**src/rtl/bus_arb_pkg.sv**
```systemverilog
// Shared types and helpers for the valid/ready packet arbiter.
// Holds the arbitration state encoding and the index-width rule.
package bus_arb_pkg;

    typedef enum logic [0:0] {
        ARB  = 1'b0,
        LOCK = 1'b1
    } arb_state_e;

    // A single requester still needs a one-bit index.
    function automatic int idx_width(input int n);
        return (n > 1) ? $clog2(n) : 1;
    endfunction

endpackage

```
**src/rtl/bus_rr_pick.sv**
```systemverilog
// Rotating-priority picker: the first asserted request found by scanning
// ptr, ptr+1, ... modulo N. Purely combinational.
import bus_arb_pkg::*;

module bus_rr_pick #(
    parameter  int N  = 4,
    localparam int IW = idx_width(N)
) (
    input  logic [N-1:0]  req_i,
    input  logic [IW-1:0] ptr_i,
    output logic          gnt_valid_o,
    output logic [IW-1:0] gnt_idx_o
);

    logic [IW-1:0] cand_s;
    logic [N-1:0]  req_sh_s;

    function automatic logic [IW-1:0] wrap_add(input logic [IW-1:0] base, input int off);
        int sum;
        sum = int'(base) + off;
        return (sum >= N) ? IW'(sum - N) : IW'(sum);
    endfunction

    // Scan from the farthest offset down so the offset closest to ptr wins.
    always_comb begin
        gnt_valid_o = 1'b0;
        gnt_idx_o   = '0;
        cand_s      = '0;
        req_sh_s    = '0;
        for (int off = N - 1; off >= 0; off--) begin
            cand_s   = wrap_add(ptr_i, off);
            req_sh_s = req_i >> cand_s;
            if (req_sh_s[0]) begin
                gnt_valid_o = 1'b1;
                gnt_idx_o   = cand_s;
            end else begin
                gnt_valid_o = gnt_valid_o;
                gnt_idx_o   = gnt_idx_o;
            end
        end
    end

endmodule

```
**src/rtl/bus_vr_arbiter.sv**
```systemverilog
// N-to-1 valid/ready packet arbiter: round-robin between packets, locked
// to one owner until its last beat, with a single registered output stage.
import bus_arb_pkg::*;

module bus_vr_arbiter #(
    parameter  int WIDTH = 32,
    parameter  int N     = 4,
    localparam int IW    = idx_width(N)
) (
    input  logic               clk,
    input  logic               rst_n,
    input  logic [N-1:0]       valid_i,
    input  logic [N*WIDTH-1:0] data_i,
    input  logic [N-1:0]       last_i,
    output logic [N-1:0]       ready_o,
    output logic               valid_o,
    output logic [WIDTH-1:0]   data_o,
    output logic [IW-1:0]      id_o,
    output logic               last_o,
    input  logic               ready_i
);

    arb_state_e       state_q, state_d;
    logic [IW-1:0]    ptr_q, ptr_d;
    logic [IW-1:0]    owner_q, owner_d;
    logic             valid_q, valid_d;
    logic [WIDTH-1:0] data_q, data_d;
    logic [IW-1:0]    id_q, id_d;
    logic             last_q, last_d;

    logic             dn_active_s;
    logic             gnt_valid_s;
    logic [IW-1:0]    gnt_idx_s;
    logic [IW-1:0]    sel_idx_s;
    logic             sel_ok_s;
    logic             sel_valid_s;
    logic             sel_last_s;
    logic [WIDTH-1:0] sel_data_s;
    logic [IW-1:0]    ptr_inc_s;
    logic             accept_s;
    logic [N-1:0]       valid_sh_s;
    logic [N-1:0]       last_sh_s;
    logic [N*WIDTH-1:0] data_sh_s;

    bus_rr_pick #(
        .N (N)
    ) u_pick (
        .req_i       (valid_i),
        .ptr_i       (ptr_q),
        .gnt_valid_o (gnt_valid_s),
        .gnt_idx_o   (gnt_idx_s)
    );

    // Select the single requester allowed to move this cycle: the owner while
    // a packet is open, otherwise the round-robin winner.
    always_comb begin
        dn_active_s = ~valid_q | ready_i;
        sel_idx_s   = (state_q == LOCK) ? owner_q : gnt_idx_s;
        sel_ok_s    = (state_q == LOCK) | gnt_valid_s;
        valid_sh_s  = valid_i >> sel_idx_s;
        last_sh_s   = last_i >> sel_idx_s;
        data_sh_s   = data_i >> (int'(sel_idx_s) * WIDTH);
        sel_valid_s = valid_sh_s[0];
        sel_last_s  = last_sh_s[0];
        sel_data_s  = data_sh_s[WIDTH-1:0];
        ptr_inc_s   = (int'(sel_idx_s) >= N - 1) ? '0 : sel_idx_s + IW'(1);
        accept_s    = sel_ok_s & dn_active_s & sel_valid_s;
        if (rst_n && dn_active_s && sel_ok_s) begin
            ready_o = N'(1'b1) << sel_idx_s;
        end else begin
            ready_o = '0;
        end
    end

    // Next-state: the output stage loads only when it is empty or draining;
    // the lock opens on a non-last beat and closes on the owner's last beat.
    always_comb begin
        state_d = state_q;
        ptr_d   = ptr_q;
        owner_d = owner_q;
        valid_d = valid_q;
        data_d  = data_q;
        id_d    = id_q;
        last_d  = last_q;
        if (dn_active_s) begin
            valid_d = accept_s;
            if (accept_s) begin
                data_d = sel_data_s;
                id_d   = sel_idx_s;
                last_d = sel_last_s;
                case (state_q)
                    ARB: begin
                        if (sel_last_s) begin
                            ptr_d = ptr_inc_s;
                        end else begin
                            state_d = LOCK;
                            owner_d = sel_idx_s;
                        end
                    end
                    LOCK: begin
                        if (sel_last_s) begin
                            state_d = ARB;
                            ptr_d   = ptr_inc_s;
                        end else begin
                            state_d = LOCK;
                        end
                    end
                    default: begin
                        state_d = ARB;
                    end
                endcase
            end else begin
                data_d = data_q;
            end
        end else begin
            valid_d = valid_q;
        end
    end

    // Arbitration state and the registered output beat.
    always_ff @(posedge clk or negedge rst_n) begin
        if (!rst_n) begin
            state_q <= ARB;
            ptr_q   <= '0;
            owner_q <= '0;
            valid_q <= 1'b0;
            data_q  <= '0;
            id_q    <= '0;
            last_q  <= 1'b0;
        end else begin
            state_q <= state_d;
            ptr_q   <= ptr_d;
            owner_q <= owner_d;
            valid_q <= valid_d;
            data_q  <= data_d;
            id_q    <= id_d;
            last_q  <= last_d;
        end
    end

    assign valid_o = valid_q;
    assign data_o  = data_q;
    assign id_o    = id_q;
    assign last_o  = last_q;

endmodule

```
**config.mk**
```make
export PLATFORM = ihp-sg13g2
export DESIGN_NAME = bus_vr_arbiter
export DESIGN_NICKNAME = d
export VERILOG_FILES = /design/src/rtl/bus_arb_pkg.sv /design/src/rtl/bus_rr_pick.sv /design/src/rtl/bus_vr_arbiter.sv
export SDC_FILE = /design/constraint.sdc
export NUM_CORES = 1
export LEC_CHECK = 0
export BUFFER_PORTS_ARGS = -buffer_cell sg13g2_buf_2
export CAP_MARGIN = 40
export CORE_ASPECT_RATIO = 1.1
export CORE_MARGIN = 20
export CORE_UTILIZATION = 35
export DETAILED_ROUTE_END_ITERATION = 7
export SLEW_MARGIN = 25
export SYNTH_ARGS = -nofsm -noshare
export SYNTH_HDL_FRONTEND = slang
export SYNTH_SLANG_ARGS = --single-unit
export TNS_END_PERCENT = 20
```
**constraint.sdc**
```tcl
create_clock -name clk -period 2.3 [get_ports clk]
set_clock_uncertainty 0.2 [all_clocks]
set_input_delay 0.115 -clock clk [delete_from_list [all_inputs] [get_ports clk]]
set_output_delay 0.115 -clock clk [all_outputs]
set_load 0.01 [all_outputs]
```
==> key figures, run 1 <==
Timing
  – Final hold violation count: 0
  – RSZ-0062 raised after global routing: false
  – Max-fanout violation count: 0
  – Max Fclk: 489 MHz
  – Post-route setup slack: 0.255 ns
  – Final Critical Period: 2.04 ns
  – Slew Limit Fails: 0
  – Worst Max-Slew Pin Slew: between 0.3 and 0.4 ns
  – Final period util: 0.889
  – Slew headroom: 0.852
  – Setup TNS: 0 ns
  – Final setup violation count: 0

Pwr
  – P_sw: 0.00123 W
  – Cell-internal power: approximately 0.0032 W
  – Cell Pwr Density: approximately 650 mW/mm2
  – Switching fraction of total power: 0.280
  – Clock power share: 0.072
  – Lkg Pwr: 471 nW
  – Sequential Power Share: 0.368
  – Comb power frac: 0.561
  – Worst VDD drop: 4.99 mV

Yosys
  – Synthesized flop and latch total: 41
  – Top cell type's share of synthesized area: 0.409
  – Post-synth net total: around 350
  – Ys Warns: 1
  – Cell variety after synth: 27
  – Register area share after synthesis: 0.409
  – Top post-synthesis cells by area: dfrbpq_1 (41%), mux4_1 (25%), mux2_1 (13%)
  – Synthesized instance count: a little over 200
  – Post-Syn Area per Cell: 23.7 um2
  – Post-Syn Area: approximately 0.0049 mm2
  – Yosys top cell by area: dfrbpq_1

Detailed routing
  – Total wire length: 13400 um
  – Drt pass-1 iters: 4
  – Routed len/inst: approximately 32 um
  – Detail Route Antenna Nets: 0
  – 1st-iter DRT viols: 85
  – DRC errors left: 0
  – Vias post-DR: 2356
  – Vias/cell: ~5.6

Layout
  – Most frequent cells in the layout: buf_2 (183), dfrbpq_1 (41), mux2_1 (36), mux4_1 (32), buf_1 (29)
  – Storage cell area: 0.00201 mm2
  – Ratio of cells with drive above 1 in the final layout: 0.459
  – Net count, final: 557
  – Most common cell after layout, fill and taps aside: buf_2
  – Fillers: ~800
  – Area of the multi-input gates: 0.00260 mm2
  – Area growth, synth to finish: 36.8%
  – Count of antenna diodes in the layout: 0

Placement
  – Placer congestion estimate: approximately 0.60
  – Final HPWL DP: 11700 um
  – Dpl ws: 0.238 ns
  – Port buffer count: 178

Die
  – Starting Density: 0.362
  – I/O pin cnt: 179
  – Placement Rows: 32
  – Die W: roughly 150 um
  – Die height: 164 um
  – Tapcells: 0
  – Core footprint: 0.0136 mm2
  – Die area: 0.0251 mm2

Critical path
  – Arr. time, crit path: 1.95 ns
  – Worst path cell trace: inv_1 -> a221oi_1 -> a221oi_1 -> buf_1 -> buf_1 -> buf_1 -> mux4_1 -> mux2_1
  – Crit end category: flop
  – Crit path kind: reg -> reg
  – CP required: 2.21 ns
  – Max stage delay on crit path: 0.28 ns
  – CP max stage cell: a221oi_1
  – Critical path peak fanout: 8
  – Worst path most repeated cell: buf_1
  – Startpoint Class: flop

Hold path
  – Min-Delay Path Class: in -> reg

Global routing
  – Largest net degree at the start of global routing: 9
  – Global-route wire length before repair: 19500 um
  – Number of global-route vias before repair: 2667
  – Initial antenna violation count: 0
  – GRT Resource Usage Total: 0.0718
  – Grt total ovfl: 0

CTS
  – Root Buffer Master: buf_4
  – Clk slew on worst S/H paths: 0.05 ns
  – CTS sink count: slightly above 40
  – CTS tree: built
  – Post-CTS Resized: 0
  – CTS Buf Count: 9
  – Skew-Pair Late Insertion Delay: 0.23 ns
  – CTS max path bufs: 2
  – Postcts setup bufs: 0
  – H-Tree Depth: 3
  – Cts hold-fix bufs: 2

Status
  – Status: finished, final reports clean

Job
  – Max Cap Viol: 0
## through the flow
step	hold slack [ns]	util	instances	total power, W	cell area (um2)
CTS	0.0128	0.494	423	0.00445	6720
finish	0.0289	0.494	423	0.00440	6720
global route	0.00870	0.494	423	0.00466	6720
detailed placement	0.0928	0.480	405	0.00412	6520
floorplan	0.0120	-	207	0.00361	4910
global placement	0.0841	0.480	405	0.00409	6520
## routing by layer
metal | part of all wire | GRT usage | vias up | routed length, um
Metal5 | 0 | 0 | - | 0
Metal4 | 0.0096 | 0 | 0 | 129
Metal3 | 0.43 | 0.114 | 29 | 5800
Metal2 | 0.56 | 0.183 | 1033 | 7500
Metal1 | - | - | 1294 | -
## power groups by stage
stage	clock network (W)	registers (W)	logic, W
final	0.000315	0.00162	0.00247
after global routing	0.000361	0.00165	0.00265
after CTS	0.000330	0.00162	0.00249
after detailed placement	0	0.00163	0.00248
after global placement	0	0.00163	0.00246
after floorplan	0	0.00167	0.00194
## synthesized netlist by cell type
master    count
dfrbpq_1     41
mux2_1       36
mux4_1       32
a21oi_1      12
nand2_1      11
o21ai_1      10
nor2_1        8
inv_1         7
and2_1        6
buf_2         6
nor2b_1       4
a21o_1        3
a221oi_1      3
a22oi_1       3
buf_16        3
nand2b_1      3
nand3_1       3
or2_1         3
buf_1         2
buf_8         2
nand4_1       2
nor3_1        2
a21oi_2       1
buf_4         1
mux2_2        1
nand3b_1      1
or4_1         1
## state kept, by name, indices dropped and copies added (netlist names)
signal,cells
id_o,2
valid_o,1
state_q,1
last_o,1
data_o,32
ptr_q,2
owner_q,2
## worst max-delay path, delay by kind of cell (launching register included)
family                 cells  cell delay (ns)
muxes                      2             0.29
AOI/OAI and AO/OA          2             0.40
DFF                        1             0.22
buffers and inverters      4             0.80
## final cells by class
| class | instances | share of cell area |
|---|---|---|
| Multi-Input combinational cell | 145 | 0.387 |
| Sequential cell | 41 | 0.299 |
| Timing Repair Buffer | 214 | 0.283 |
| Clock buffer | 9 | 0.0194 |
| Clock inverter | 7 | 0.00567 |
| Inverter | 7 | 0.00567 |
## path summary, 6_finish.rpt
path                                       from                     end  slack [ns]  cells past startpoint
min in group asynchronous                 rst_n  data_o[19]$_DFFE_PN0P_        0.37                      3
max in group asynchronous                 rst_n   data_o[2]$_DFFE_PN0P_        0.98                      5
max reg2reg                ptr_q[0]$_DFFE_PN0P_  data_o[14]$_DFFE_PN0P_        0.26                      8
min reg2reg                 id_o[1]$_DFFE_PN0P_     id_o[1]$_DFFE_PN0P_        0.10                      2
min                                 data_i[127]  data_o[31]$_DFFE_PN0P_        0.03                      3
max                        ptr_q[0]$_DFFE_PN0P_  data_o[14]$_DFFE_PN0P_        0.26                      8
## kinds of logic after synthesis
group / after synthesis / synth area share
buffers and inverters: 21 / 0.0621
muxes: 69 / 0.385
AOI/OAI and AO/OA: 32 / 0.0668
and+or+nand+nor: 44 / 0.0768
DFF: 41 / 0.409
(Power assumes the default switching activity.)
==> inputs of run 2 (changes only) <==
--- a/config.mk
+++ b/config.mk
@@ -12,4 +12,5 @@
 export CORE_UTILIZATION = 35
 export DETAILED_ROUTE_END_ITERATION = 7
+export GPL_TIMING_DRIVEN = 0
 export SLEW_MARGIN = 25
 export SYNTH_ARGS = -nofsm -noshare
==> constraint.sdc (replaced) <==
create_clock -name clk -period 2.3 [get_ports clk]
set_clock_uncertainty 0.2 [all_clocks]
set_input_delay 0.46 -clock clk [delete_from_list [all_inputs] [get_ports clk]]
set_output_delay 0.46 -clock clk [all_outputs]
set_load 0.01 [all_outputs]
==> key figures, run 2 (same netlist as run 1, synthesis figures left out) <==
CTS
  – Root Buffer Master: buf_4 (unchanged)
  – CTS max path bufs: 2 (unchanged)
  – H-Tree Depth: 3 (unchanged)
  – Clk slew on worst S/H paths: 0.04 ns (was 0.05 ns)
  – Skew-Pair Late Insertion Delay: 0.23 ns (about the same)
  – CTS Buf Count: 9 (unchanged)
  – CTS tree: built (unchanged)
  – Cts hold-fix bufs: 0 (was 2)
  – CTS sink count: 41 (unchanged)

Pwr
  – Sequential Power Share: 0.336 (was 0.368)
  – Worst VDD drop: 7.01 mV (was 4.99 mV)
  – P_sw: 0.00134 W (was 0.00123 W)
  – Cell-internal power: 0.00347 W (was 0.00317 W)
  – Lkg Pwr: 461 nW (was 471 nW)
  – Comb power frac: 0.597 (was 0.561)
  – Switching fraction of total power: 0.279 (was 0.280)
  – Clock power share: 0.067 (was 0.072)
  – Cell Pwr Density: 684 mW/mm2 (was 655 mW/mm2)

Layout
  – Final Instance Area: 0.00704 mm2 (was 0.00672 mm2)
  – Area growth, synth to finish: 43.4% (was 36.8%)
  – Largest register FFs: 32 (unchanged)
  – Most frequent cells in the layout: buf_2 (186), dfrbpq_1 (41), mux2_1 (36), mux4_1 (32), buf_1 (23) (was buf_2 (183), dfrbpq_1 (41), mux2_1 (36), mux4_1 (32), buf_1 (29))
  – Utilization after layout: 0.518 (was 0.494)
  – Net count, final: 566 (was 557)
  – Non-Filler Instances: 432 (was 423)
  – Most common cell after layout, fill and taps aside: buf_2 (unchanged)
  – Count of antenna diodes in the layout: 0 (unchanged)
  – Fillers: 763 (was 806)
  – Ratio of cells with drive above 1 in the final layout: 0.495 (was 0.459)

Placement
  – Port buffer count: 177 (was 178)
  – Final HPWL DP: 12100 um (was 11700 um)
  – Placed Area: 0.00668 mm2 (was 0.00652 mm2)
  – Placed cell count: 406 (was 405)
  – Placer congestion estimate: 0.607 (was 0.602)

Global routing
  – GRT Resource Usage Total: 0.0734 (was 0.0718)
  – Largest net degree at the start of global routing: 9 (unchanged)
  – Grt total ovfl: 0 (unchanged)
  – Grt Metal2 use: 0.190 (was 0.183)
  – Global-route wire length before repair: 19900 um (was 19500 um)
  – GR peak layer: Metal2 (unchanged)
  – Initial antenna violation count: 0 (unchanged)
  – GRT Metal3 Usage: 0.114 (about the same)
  – Number of global-route vias before repair: 2581 (was 2667)
  – Metal4 usage: 0 (unchanged)

Timing
  – Final hold violation count: 0 (unchanged)
  – Max Fclk: 447 MHz (was 489 MHz)
  – RSZ-0062 raised after global routing: false (unchanged)
  – Slew headroom: 0.844 (was 0.852)
  – Slew Limit Fails: 0 (unchanged)
  – Final setup violation count: 0 (unchanged)
  – Worst Max-Slew Pin Slew: 0.392 ns (was 0.372 ns)
  – Max-fanout violation count: 0 (unchanged)
  – Final Critical Period: 2.24 ns (was 2.04 ns)
  – Final period util: 0.973 (was 0.889)

Critical path
  – Arr. time, crit path: 2.15 ns (was 1.95 ns)
  – Worst path most repeated cell: buf_2 (was buf_1)
  – Max stage delay on crit path: 0.24 ns (was 0.28 ns)
  – Top delay family on crit path: buffers and inverters (unchanged)
  – Worst path cell trace: buf_2 -> buf_4 -> nor2b_2 -> nor3_2 -> a221oi_1 -> buf_2 -> buf_8 -> buf_1 -> buf_2 -> buf_1 -> mux4_1 -> mux2_1 (was inv_1 -> a221oi_1 -> a221oi_1 -> buf_1 -> buf_1 -> buf_1 -> mux4_1 -> mux2_1)
  – CP max stage cell: buf_1 (was a221oi_1)
  – Critical path peak fanout: 8 (unchanged)
  – CP required: 2.21 ns (about the same)
  – Startpoint Class: input port (was flop)
  – Crit end category: flop (unchanged)
  – Crit path kind: in -> reg (was reg -> reg)
  – CP bufs+invs: 7 (was 4)

Die
  – Die height: 164 um (unchanged)
  – Core footprint: 0.0136 mm2 (unchanged)
  – Die area: 0.0251 mm2 (unchanged)
  – Tapcells: 0 (unchanged)
  – Die W: 153 um (unchanged)
  – Placement Rows: 32 (unchanged)
  – I/O pin cnt: 179 (unchanged)
  – Starting Density: 0.362 (unchanged)

Detailed routing
  – WL Metal3: 6020 um (was 5800 um)
  – 1st-iter DRT viols: 108 (was 85)
  – Vias post-DR: 2422 (was 2356)
  – Vias/cell: 5.61 (was 5.57)
  – Metal4 Wirelength: 153 um (was 129 um)
  – Routed len/inst: 32.9 um (was 31.8 um)
  – Total wire length: 14200 um (was 13400 um)
  – Detail Route Antenna Nets: 0 (unchanged)
  – WL Metal2: 8040 um (was 7500 um)
  – Drt pass-1 iters: 4 (unchanged)
  – DRC errors left: 0 (unchanged)

Job
  – Max Cap Viol: 0 (unchanged)

Status
  – Status: finished, final reports clean (unchanged)

Hold path
  – Min-Delay Path Class: reg -> reg (was in -> reg)
## run 2: changes by cell type in the layout (fill, tap and decap cells not counted), sizes merged
cell,before,now
dlygate4sd3,2,0
buf,221,232
## run 2: metrics by stage
step	hold WS (ns)	setup TNS, ns	setup slack (ns)	total power [W]
2_1_floorplan	0.0865	0	0.274	0.00361
3_3_place_gp	0.0788	-0.380	-0.192	0.00423
3_5_place_dp	0.0824	-16.80	-0.682	0.00437
4_1_cts	0.0963	0	0.00106	0.00479
5_1_grt	0.112	0	0.00246	0.00506
6_report	0.0945	0	0.0619	0.00482
## run 2: layout make-up
| cell class | count | area [um2] | area share |
|---|---|---|---|
| Buffer | 14 | 288 | 0.0410 |
| Multi-Input combinational cell | 145 | 2610 | 0.371 |
| Clock inverter | 7 | 38.1 | 0.00541 |
| Timing Repair Buffer | 209 | 1930 | 0.273 |
| Sequential cell | 41 | 2010 | 0.285 |
| Clock buffer | 9 | 131 | 0.0186 |
| Inverter | 7 | 38.1 | 0.00541 |
## run 2: worst register-to-register path, delay by kind of cell (launching register included)
kind                   cells  stage delay, ns
buffers and inverters      6            0.90
multiplexers               2            0.32
flip-flops                 1            0.23
AO/OA/AOI/OAI              2            0.34
## run 2: final timing paths
path,from,end,slack (ns),cells after the start
max in group asynchronous,rst_n,data_o[11]$_DFFE_PN0P_,0.98,4
hold reg to reg,id_o[0]$_DFFE_PN0P_,id_o[0]$_DFFE_PN0P_,0.09,2
setup reg to reg,ptr_q[0]$_DFFE_PN0P_,data_o[25]$_DFFE_PN0P_,0.19,10
setup / recovery,valid_i[2],data_o[25]$_DFFE_PN0P_,0.06,12
min in group asynchronous,rst_n,data_o[5]$_DFFE_PN0P_,0.35,2
hold / removal,id_o[0]$_DFFE_PN0P_,id_o[0]$_DFFE_PN0P_,0.09,2
## run 2: repair_timing
item / CTS / global route
endpoints found under the setup margin: 30 / 20
pin swaps: 1 / 2
setup buffers: 4 / 6
resized for setup: 17 / 9
## run 2: power groups by stage
| stage | combinational (W) | sequential [W] | clock (W) |
|---|---|---|---|
| floorplan | 0.00194 | 0.00167 | 0 |
| global placement | 0.00260 | 0.00163 | 0 |
| detailed placement | 0.00274 | 0.00163 | 0 |
| CTS | 0.00284 | 0.00162 | 0.000335 |
| global route | 0.00305 | 0.00165 | 0.000365 |
| finish | 0.00288 | 0.00162 | 0.000323 |
## run 2: layer usage
layer   vias up  share of wire
Metal5        -              0
Metal4        0          0.011
Metal3       35           0.42
Metal2     1078           0.57
Metal1     1309              -
